### config.mk
export PLATFORM = ihp-sg13g2
export DESIGN_NAME = y86_regfile
export DESIGN_NICKNAME = d
export VERILOG_FILES = /design/src/rtl/y86_regfile.sv
export SDC_FILE = /design/constraint.sdc
export NUM_CORES = 1
export LEC_CHECK = 0
export BUFFER_PORTS_ARGS = -buffer_cell sg13g2_buf_2
export CAP_MARGIN = 20
export CORE_MARGIN = 17
export CORE_UTILIZATION = 50
export DETAILED_ROUTE_END_ITERATION = 10
export PLACE_DENSITY = 0.65
export SYNTH_ARGS = -nofsm -noshare
export SYNTH_HDL_FRONTEND = slang
export SYNTH_SLANG_ARGS = --single-unit
### constraint.sdc
create_clock -name clk -period 2.2 [get_ports clk]
set_input_delay 0.33 -clock clk [delete_from_list [all_inputs] [get_ports clk]]
set_output_delay 0.33 -clock clk [all_outputs]
set_load 0.05 [all_outputs]
### src/rtl/y86_regfile.sv
`default_nettype none
// +--------------------------------------------------------------------------+
// | y86_regfile: Y86 architectural register file, dual write / dual read,    |
// | same-cycle bypass, wrapping write counter and sticky illegal-ID flag.    |
// | Revision: 1.0                                                            |
// +--------------------------------------------------------------------------+
module y86_regfile #(
   parameter int DATA_W = 32,
   parameter int ID_W   = 8,
   parameter int NREG   = 8,
   parameter int BYPASS = 1
) (
   input  logic              clk,
   input  logic              rst,
   input  logic [ID_W-1:0]   wb_dstE,
   input  logic [DATA_W-1:0] wb_valE,
   input  logic [ID_W-1:0]   wb_dstM,
   input  logic [DATA_W-1:0] wb_valM,
   input  logic [ID_W-1:0]   d_srcA,
   input  logic [ID_W-1:0]   d_srcB,
   output logic [DATA_W-1:0] d_rvalA,
   output logic [DATA_W-1:0] d_rvalB,
   output logic [15:0]       wr_cnt,
   output logic              id_err,
   input  logic              id_err_clr
);

   localparam int              IDX_W    = (NREG > 1) ? $clog2(NREG) : 1;
   localparam logic [ID_W-1:0] ID_NONE  = ID_W'(15);
   localparam logic [ID_W-1:0] ID_LIMIT = ID_W'(NREG);

   logic [DATA_W-1:0] regs_q [NREG];
   logic [DATA_W-1:0] regs_d [NREG];
   logic [15:0]       wr_cnt_q, wr_cnt_d;
   logic              id_err_q, id_err_d;

   logic e_legal, m_legal, a_legal, b_legal;
   logic e_bad, m_bad, a_bad, b_bad;
   logic we_e, we_m;
   logic [1:0] wr_inc;

   assign e_legal = (wb_dstE < ID_LIMIT);
   assign m_legal = (wb_dstM < ID_LIMIT);
   assign a_legal = (d_srcA < ID_LIMIT);
   assign b_legal = (d_srcB < ID_LIMIT);

   assign e_bad = !e_legal && (wb_dstE != ID_NONE);
   assign m_bad = !m_legal && (wb_dstM != ID_NONE);
   assign a_bad = !a_legal && (d_srcA != ID_NONE);
   assign b_bad = !b_legal && (d_srcB != ID_NONE);

   // M port owns the destination when both ports target the same register.
   assign we_m   = m_legal;
   assign we_e   = e_legal && !(m_legal && (wb_dstM == wb_dstE));
   assign wr_inc = {1'b0, we_e} + {1'b0, we_m};

   always_comb begin
      for (int i = 0; i < NREG; i++) begin
         regs_d[i] = regs_q[i];
      end
      if (we_e) begin
         regs_d[wb_dstE[IDX_W-1:0]] = wb_valE;
      end
      if (we_m) begin
         regs_d[wb_dstM[IDX_W-1:0]] = wb_valM;
      end
      wr_cnt_d = wr_cnt_q + 16'(wr_inc);
      id_err_d = e_bad || m_bad || a_bad || b_bad || (id_err_q && !id_err_clr);
   end

   always_ff @(posedge clk or negedge rst) begin
      if (!rst) begin
         for (int i = 0; i < NREG; i++) begin
            regs_q[i] <= '0;
         end
         wr_cnt_q <= '0;
         id_err_q <= 1'b0;
      end else begin
         for (int i = 0; i < NREG; i++) begin
            regs_q[i] <= regs_d[i];
         end
         wr_cnt_q <= wr_cnt_d;
         id_err_q <= id_err_d;
      end
   end

   function automatic logic [DATA_W-1:0] read_port(input logic [ID_W-1:0] src,
                                                   input logic            legal);
      logic [DATA_W-1:0] r;
      r = '0;
      if (legal) begin
         r = regs_q[src[IDX_W-1:0]];
         if (BYPASS != 0) begin
            if (m_legal && (src == wb_dstM)) begin
               r = wb_valM;
            end else if (e_legal && (src == wb_dstE)) begin
               r = wb_valE;
            end
         end
      end
      return r;
   endfunction

   always_comb begin
      d_rvalA = read_port(d_srcA, a_legal);
      d_rvalB = read_port(d_srcB, b_legal);
   end

   assign wr_cnt = wr_cnt_q;
   assign id_err = id_err_q;

endmodule
`default_nettype wire
==> results of run 1 <==
-- metal layers --
layer / wire [um] / track usage / vias up
Metal5: 47 / 0 / -
Metal2: 43360 / 0.2816 / 7101
Metal3: 40170 / 0.2026 / 338
Metal1: - / - / 7215
Metal4: 2053 / 0.0006014 / 4
-- logic make-up after synthesis --
family	Yosys count
mux	654
flops	273
xor+xnor	47
buf+inv	261
compound gates	185
simple gates	275
-- state kept, by name, indices dropped and copies added (netlist names) --
signal and cells:
id_err 1, regs_q 256, wr_cnt 16
-- power breakdown --
group          switching, mW  internal [mW]
Clock                   1.58           3.00
Sequential             0.400           7.71
Combinational          0.915           1.39
Total                   2.90           12.1
-- metrics by stage --
stage          TNS (ns)  utilization  setup slack, ns  power [mW]  hold slack [ns]
6_report              0       0.5631          0.05983       15.00           0.2294
2_1_floorplan         0            -           0.2110       9.813           0.2760
3_3_place_gp          0       0.5314          0.07073       10.36           0.2694
4_1_cts               0       0.5608          0.03153       14.97           0.1951
3_5_place_dp          0       0.5314          0.03179       10.42           0.2768
5_1_grt         -0.1413       0.5631         -0.03222       15.40           0.1888
-- cell usage in the layout, fill, tap and decap left out, drive strengths merged, types with 3 or more instances in the layout --
cell type | synthesis | layout
and2 | 3 | 3
nand3 | 5 | 5
inv | 29 | 30
buf | 232 | 586
and4 | 3 | 3
nor2b | 6 | 6
dfrbpq | 273 | 273
a21oi | 59 | 59
nor4 | 19 | 19
a22oi | 27 | 27
nor3 | 6 | 6
nor2 | 7 | 7
o21ai | 97 | 97
mux2 | 526 | 526
nand4 | 16 | 16
nand2 | 127 | 127
xor2 | 22 | 22
xnor2 | 25 | 25
mux4 | 128 | 128
nand2b | 75 | 75
-- area by class of cell --
| type | instances | area, um2 | share of cell area |
|---|---|---|---|
| clock inverters | 1 | 5.443 | 0.0001364 |
| flip-flops and latches | 273 | 13370 | 0.3352 |
| repair buffers | 536 | 4890 | 0.1225 |
| clock buffers | 50 | 2072 | 0.05193 |
| multi-input cells | 1161 | 19410 | 0.4863 |
| inverters | 29 | 157.9 | 0.003956 |
-- worst reg2reg max path, delay by kind of cell, from the launching register on --
| kind | cells | stage delay, ns |
|---|---|---|
| simple gates | 5 | 0.79 |
| flops | 1 | 0.23 |
| xor+xnor | 1 | 0.14 |
-- how the worst min path moves through the flow --
| stage | endpoint | cells after the start | from | slack [ns] |
|---|---|---|---|---|
| finish | regs_q[101] | 2 | wb_valM[5] | 0.23 |
| floorplan | regs_q[158] | 2 | regs_q[158] | 0.28 |
| detailed placement | wr_cnt[15] | 1 | wr_cnt[15] | 0.28 |
| global placement | wr_cnt[15] | 1 | wr_cnt[15] | 0.27 |
| global route | regs_q[101] | 2 | wb_valM[5] | 0.19 |
| CTS | regs_q[101] | 2 | wb_valM[5] | 0.20 |
-- repair_timing --
item                       4_1_cts  5_1_grt
setup endpoints to repair        0       39
setup buffers                    0        3
hold endpoints to repair         0        0
gates resized for setup          0       24
==> impl_metrics.ini, run 1 <==
[detailed_routing]
drt-vias-per-instance = 7.150
drt_first_iter_violations = 801
avgRoutedWirePerCell_um = 41.77
drt_wl_total_um = 85640
drc = 0
dr.pass1.iters = 4
routed-via-count = 14658
drtAntennaViolNets = 0

[logic_synthesis]
yosys-top-cells-area = sg13g2_dfrbpq_1, sg13g2_mux2_1, sg13g2_mux4_1, sg13g2_nand2_1, sg13g2_o21ai_1
synthDominantCellAreaShare = 0.3712
fraction_of_the_mapped_netlist_area_in_compound_gates = 0.04967
synth_comb_area_leader = multiplexers
netlist_instances = 1695
total_standard_cell_area_after_synthesis_um2 = 36030
synth-seq-area-share = 0.3712
postSynthRegisterBits = 273
synth.yosys.warnings = 1
post_synth_num_cell_types = 38
postSynth.topFlopCell = sg13g2_dfrbpq_1
proportion_of_synthesized_area_in_mux_cells = 0.4002
post_synth_xor_area_fraction = 0.01893
postSynthAreaPerCell_um2 = 21.26
most_repeated_cell_in_the_gate_level_netlist_after_synthesis = sg13g2_mux2_1
synthesized_nets = 1794
synthDominantAreaCellType = sg13g2_dfrbpq_1
synth_common_cells = sg13g2_mux2_1, sg13g2_dfrbpq_1, sg13g2_mux4_1, sg13g2_nand2_1, sg13g2_o21ai_1
synth-simple-area-share = 0.06893

[setup_path]
timing.critical_path.fanout_max = 8
critical_path.reg2reg.startpoint = wr_cnt[5]
cp-startpoint = wb_dstM[5]
crit_cells = 12
timing.critical_path.mode_cell = sg13g2_buf_2
crit-reg2reg-capture = wr_cnt[15]
reg2reg_slack_ns = 0.92
critical-path-max-stage-delay_ns = 0.19
critPathCaptureType = output port
criticalPathCategory = in2out
critical-path-slowest-cell = sg13g2_nor4_2
worstPathBufferInverterCount = 6
critPathRequiredTime_ns = 1.87
critical_path_start_type = input pin
crit_end = d_rvalA[31]
reg2regPathDepth = 6
path_cells = buf_2 -> nor4_2 -> nor2b_2 -> nand4_1 -> nor4_2 -> buf_2 -> buf_8 -> buf_2 -> buf_1 -> nand2_2 -> a21oi_1 -> buf_4
critical_path.top_delay_family = simple AND/OR/NAND/NOR gates
worst-endpoint-arrival_ns = 1.81

[run_status]
outcome = completed

[die]
start_util = 0.5084
design.die.area_um2 = 91480
die-width_um = 302.5
placeableCoreArea_um2 = 70870
rows = 70
io-pin-count = 180
dieHeight_um = 302.5
taps = 0

[clock_network]
cts-root-buf = sg13g2_buf_8
ctsHoldBuffers = 0
cts_made_buffers = 44
clock_pin_slew_on_the_worst_setup_and_hold_paths_ns = 0.03
cts.sinks = 273
clock_insertion_delay_at_the_later_pin_of_the_skew_report_ns = 0.32
htreeDepth = 3
cts_tree = built
clock_tree.buffer_depth = 3

[place]
dp.final_hpwl_um = 65870
placed_cells_incl_taps = 1996
post_place_cell_area_um2 = 37660
buffer_ports.inserted = 179
gp_congestion = 0.5699

[timing]
slew_violations = 0
maxSlewHeadroom = 0.7780
fin_skew_ns = 0.001459
finalHoldViolCount = 0
pin_slew_with_the_least_headroom_to_its_limit_ns = 0.5567
finish_stage_setup_viols = 0
timing.fmax_ghz = 0.4673
period_share = 0.9728
max_fanout_violation_count = 0
grt_setup_unrepaired = yes
timing.final.crit_period_ns = 2.140

[grt]
largest_net_degree_at_the_start_of_global_routing = 9
grt_antenna_before_repair = 0
grt_first_pass_wirelength_um = 126300
grt_overflow_total = 0
globalRouteTotalUtil = 0.1193
first_global_vias = 15611

[final_layout]
final_cells = 2050
layout.nets = 2144
antenna_cells = 0
syn_to_final_growth_pct = 10.74
post_route_cells_drive_above_1_share = 0.1868
layout.filler_cells = 3649
design_area_um2 = 39900

[hold_path]
hp-class = in2reg

[power]
power.static_leakage_nw = 2224
vdd.ir_drop.worst_mv = 7.506
p_per_area_nw_per_um2 = 375.8

[run]
timing.max_cap.violations = 0
Note: power is estimated with default switching activity, not from simulation.
==> run 2, diff against run 1 <==
BUFFER_PORTS_ARGS = default   (was -buffer_cell sg13g2_buf_2)
DONT_BUFFER_PORTS = 1   (was default)
PLACE_DENSITY = 0.62   (was 0.65)
==> run 2 against run 1 <==
Combinational power decreased by 24%; non-clock buffer count fell by 307; critical path depth decreased by 2; fmax increased by 0.68%; core utilization fell by 3.2 points; die area stayed put; sequential share of layout area rose by 2.0 points; clock skew grew 0.0045 ns; count of clock-buffer cells in the layout unchanged; global-route usage is 0.27 points lower; register-to-register slack worse by 0.20 ns; via count down 6.0%; critical path type unchanged.
==> impl_metrics.ini, run 2 (synthesis results as in run 1) <==
[run_status]
outcome = completed

[die]
io-pin-count = 180
placeableCoreArea_um2 = 70870
die-width_um = 302.5
design.die.area_um2 = 91480
dieHeight_um = 302.5
rows = 70
taps = 0
start_util = 0.5084

[place]
post_place_cell_area_um2 = 35510
buffer_ports.inserted = 0
placed_cells_incl_taps = 1689
dpl_worst_slack_ns = 0.04059
dp.final_hpwl_um = 56060
gp_congestion = 0.5711

[setup_path]
worst-endpoint-arrival_ns = 1.80
criticalPathCategory = in2out
critical-path-slowest-cell = sg13g2_nor4_2
reg2reg_slack_ns = 0.72
critical_path.reg2reg.startpoint = wr_cnt[4]
crit-reg2reg-capture = wr_cnt[15]
timing.critical_path.fanout_max = 8
reg2regPathDepth = 6
cp-startpoint = wb_dstM[7]
critPathRequiredTime_ns = 1.87
path_cells = nor4_2 -> nor2b_2 -> nand4_1 -> nor4_2 -> buf_1 -> buf_2 -> buf_1 -> nand2_1 -> a21oi_1 -> buf_4
critical-path-max-stage-delay_ns = 0.20
critPathCaptureType = output port
critical_path_start_type = input pin
crit_end = d_rvalA[10]

[timing]
timing.final.crit_period_ns = 2.126
finish_stage_setup_viols = 0
timing.fmax_ghz = 0.4704
pin_slew_with_the_least_headroom_to_its_limit_ns = 0.8281
max_fanout_violation_count = 0
fin_skew_ns = 0.005951
maxSlewHeadroom = 0.6697
slew_violations = 0
period_share = 0.9662
finalHoldViolCount = 0
finalWorstSetupSlack_ns = 0.07428

[run]
timing.max_cap.violations = 0

[grt]
largest_net_degree_at_the_start_of_global_routing = 274
grt_antenna_before_repair = 0
first_global_vias = 14564
grt_overflow_total = 0
grt_first_pass_wirelength_um = 122700
globalRouteTotalUtil = 0.1166

[detailed_routing]
routed-via-count = 13776
drt_wl_total_um = 83990
drc = 0
drt-vias-per-instance = 7.904
avgRoutedWirePerCell_um = 48.19
drt_first_iter_violations = 892
dr.pass1.iters = 5
drtAntennaViolNets = 0

[final_layout]
antenna_cells = 0
post_route_cells_drive_above_1_share = 0.1147
largest_register_ff_count = 256
layout.nets = 1837
layout.cells.most_common = sg13g2_mux2_1
largest-register = regs_q
design_area_um2 = 37610
most-common-layout-cells = sg13g2_mux2_1, sg13g2_dfrbpq_1, sg13g2_mux4_1
syn_to_final_growth_pct = 4.386
final_cells = 1743

[clock_network]
htreeDepth = 3
cts.sinks = 273
cts-root-buf = sg13g2_buf_8
cts_made_buffers = 44
cts_tree = built
ctsHoldBuffers = 0
clock_pin_slew_on_the_worst_setup_and_hold_paths_ns = 0.03
clock_insertion_delay_at_the_later_pin_of_the_skew_report_ns = 0.32
clock_tree.buffer_depth = 3

[hold_path]
hp-class = in2reg

[power]
p_per_area_nw_per_um2 = 386.2
vdd.ir_drop.worst_mv = 10.83
power.static_leakage_nw = 2370
-- run 2: routing by layer --
metal   vias to the layer above  part of all wire  wire [um]  GRT usage
Metal4                        9             0.027       2253   0.003007
Metal1                     6579                 -          -          -
Metal2                     6858              0.49      40830     0.2652
Metal3                      330              0.49      40830     0.2039
Metal5                        -           0.00090         76          0
-- run 2: worst min-delay path by stage --
| stage | from | end | slack, ns | depth (start not counted) |
|---|---|---|---|---|
| finish | wb_valM[30] | regs_q[158] | 0.12 | 2 |
| global route | wb_valM[10] | regs_q[234] | 0.09 | 2 |
| CTS | wb_valM[30] | regs_q[158] | 0.10 | 2 |
| detailed placement | regs_q[158] | regs_q[158] | 0.30 | 2 |
| global placement | regs_q[158] | regs_q[158] | 0.30 | 2 |
| floorplan | regs_q[158] | regs_q[158] | 0.28 | 2 |
-- run 2: critical path: cells and delay by family --
family,cells,cell delay [ns]
buf+inv,4,0.59
compound gates,1,0.10
simple gates,5,0.76
-- run 2: what timing repair did --
| action | 4_1_cts | 5_1_grt |
|---|---|---|
| setup buffers | 0 | 3 |
| gates resized for setup | 0 | 3 |
| endpoints found under the setup margin | 0 | 10 |
-- run 2: where the power goes --
| part | switching [mW] | internal (mW) |
|---|---|---|
| Clock | 1.61 | 3.00 |
| Sequential | 0.446 | 7.71 |
| Combinational | 0.490 | 1.27 |
-- run 2: final cells by class --
class                   instances  area (um2)
clock buffers                  50        2072
clock inverters                 1       5.443
fillers                      3635       33260
inverters                      29       157.9
multi-input cells            1161       19380
flip-flops and latches        273       13370
repair buffers                229        2627
-- run 2: metrics by stage --
step | utilization | hold slack (ns) | total power [mW] | TNS (ns)
floorplan | - | 0.2760 | 9.813 | 0
global placement | 0.5009 | 0.2951 | 9.892 | 0
detailed placement | 0.5010 | 0.2967 | 9.940 | 0
CTS | 0.5303 | 0.1019 | 14.50 | 0
global route | 0.5307 | 0.09118 | 14.92 | -0.01473
finish | 0.5307 | 0.1244 | 14.53 | 0
==> run 3, diff against run 2 <==
clock period = 2.4 ns   (was 2.2 ns; I/O delays follow)
==> run 3 against run 2 <==
Sequential cell count is the same; total power shrank 8.4%; final cell count shrank 0.98%; highest routed layer unchanged; core utilization shrank 0.24 points; setup slack gained 0.12 ns; final area shrank 0.45%; count of clock-buffer cells in the layout is the same; combinational power shrank 9.7%.
==> impl_metrics.ini, run 3 (synthesis results as in run 1) <==
[run_status]
outcome = completed

[clock_network]
ctsResizeCount = 0
cts.sinks = 273
clock_insertion_delay_at_the_later_pin_of_the_skew_report_ns = 0.31
cts-root-buf = sg13g2_buf_8
htreeDepth = 3
ctsHoldBuffers = 0
cts_tree = built
post-cts-setup-buffer-count = 0
clock_pin_slew_on_the_worst_setup_and_hold_paths_ns = 0.03
cts_made_buffers = 44
clock_tree.buffer_depth = 3

[die]
design.die.area_um2 = 91480
rows = 70
dieHeight_um = 302.5
die-width_um = 302.5
taps = 0
placeableCoreArea_um2 = 70870
io-pin-count = 180
start_util = 0.5084

[final_layout]
most-common-layout-cells = sg13g2_mux2_1, sg13g2_dfrbpq_1, sg13g2_mux4_1
syn_to_final_growth_pct = 3.912
finish.utilization = 0.5283
antenna_cells = 0
layout.filler_cells = 3682
final_cells = 1726
design_area_um2 = 37440
largest-register = regs_q
layout.cells.most_common = sg13g2_mux2_1
largest_register_ff_count = 256
layout.nets = 1820
post_route_cells_drive_above_1_share = 0.1089

[setup_path]
critical_path.top_delay_family = simple AND/OR/NAND/NOR gates
worst-endpoint-arrival_ns = 1.84
critical-path-slowest-cell = sg13g2_nor4_2
path_cells = nor4_2 -> nand2b_2 -> nor4_2 -> buf_1 -> buf_1 -> nand2_1 -> o21ai_1 -> buf_4
cp-startpoint = wb_dstM[5]
critPathRequiredTime_ns = 2.04
worstPathBufferInverterCount = 3
critical_path_start_type = input pin
critical_path.reg2reg.startpoint = wr_cnt[3]
critical-path-max-stage-delay_ns = 0.27
criticalPathCategory = in2out
timing.critical_path.fanout_max = 8
critPathCaptureType = output port

[power]
switching_power_mw = 2.333
vdd.ir_drop.worst_mv = 5.683
pwr-share-comb = 0.120
power_share_of_the_sequential_group = 0.563
p_per_area_nw_per_um2 = 355.5
power.static_leakage_nw = 2372
power.internal_mw = 10.98
power.share.switching = 0.1753
design_power_total_mw = 13.31
clock_power_share = 0.317

[detailed_routing]
wl_metal2_um = 41180
drt_first_iter_violations = 858
drt_wl_total_um = 83130
avgRoutedWirePerCell_um = 48.16
drc = 0
route.metal3.wl_um = 40080
dr_wl_metal4_um = 1845
drt-vias-per-instance = 7.914
dr.pass1.iters = 4
routed-via-count = 13660
drtAntennaViolNets = 0

[grt]
globalRouteTotalUtil = 0.1162
grt_antenna_before_repair = 0
grt_first_pass_wirelength_um = 122800
first_global_vias = 14375
grt_overflow_total = 0
largest_net_degree_at_the_start_of_global_routing = 274

[timing]
fin_skew_ns = 0.001394
grt_setup_unrepaired = no
finalWorstSetupSlack_ns = 0.1955
pin_slew_with_the_least_headroom_to_its_limit_ns = 0.6592
max_fanout_violation_count = 0
finish_stage_setup_viols = 0
maxSlewHeadroom = 0.7371
fin_tns_setup_ns = 0
holdWs_ns = 0.1595
timing.fmax_ghz = 0.4536
period_share = 0.9185
timing.final.crit_period_ns = 2.204
slew_violations = 0
finalHoldViolCount = 0

[place]
placed_cells_incl_taps = 1675
post_place_cell_area_um2 = 35370
gp_congestion = 0.5666
dp.final_hpwl_um = 55350
dpl_worst_slack_ns = 0.1767
buffer_ports.inserted = 0

[hold_path]
hp-class = in2reg
worst_hold_startpoint = wb_valM[6]

[run]
timing.max_cap.violations = 0
==> run 3: cell types whose count changed in the layout (fill, tap and decap cells not counted), sizes merged <==
cell  before  now
buf      279  262
==> run 3: path summary, 6_finish.rpt <==
| path | to | slack [ns] | cells past startpoint |
|---|---|---|---|
| min in group asynchronous | wr_cnt[10] | 0.17 | 0 |
| hold / removal | regs_q[230] | 0.16 | 2 |
| hold reg to reg | regs_q[143] | 0.31 | 2 |
| setup reg to reg | wr_cnt[15] | 0.91 | 6 |
| setup / recovery | d_rvalB[5] | 0.20 | 8 |
| max in group asynchronous | regs_q[3] | 1.79 | 0 |
==> run 3: power groups by stage <==
stage	registers [mW]	logic (mW)	clock network (mW)
after CTS	7.49	1.59	4.21
after floorplan	7.38	1.62	0
after global routing	7.55	1.72	4.38
final	7.49	1.59	4.23
after global placement	7.51	1.55	0
after detailed placement	7.53	1.58	0
==> run 3: area by class of cell <==
class	count	area (um2)	share of cell area
clock buffers	50	2072	0.05534
multi-input cells	1161	19380	0.5175
repair buffers	212	2457	0.06561
clock inverters	1	5.443	0.0001454
inverters	29	157.9	0.004216
flip-flops and latches	273	13370	0.3572
==> run 3: worst register-to-register path: stages (launching register included) <==
cell and delay, ns:
sg13g2_dfrbpq_1 0.39, sg13g2_and4_1 0.23, sg13g2_and2_1 0.11, sg13g2_and2_1 0.10, sg13g2_nand2_1 0.15, sg13g2_nor4_1 0.23
sg13g2_xor2_1 0.14
==> run 3: layer usage <==
metal,part of all wire,track usage,vias to the layer above
Metal5,0.00029,0,-
Metal4,0.022,0.0003701,2
Metal3,0.48,0.2016,268
Metal2,0.50,0.2694,6847
Metal1,-,-,6543
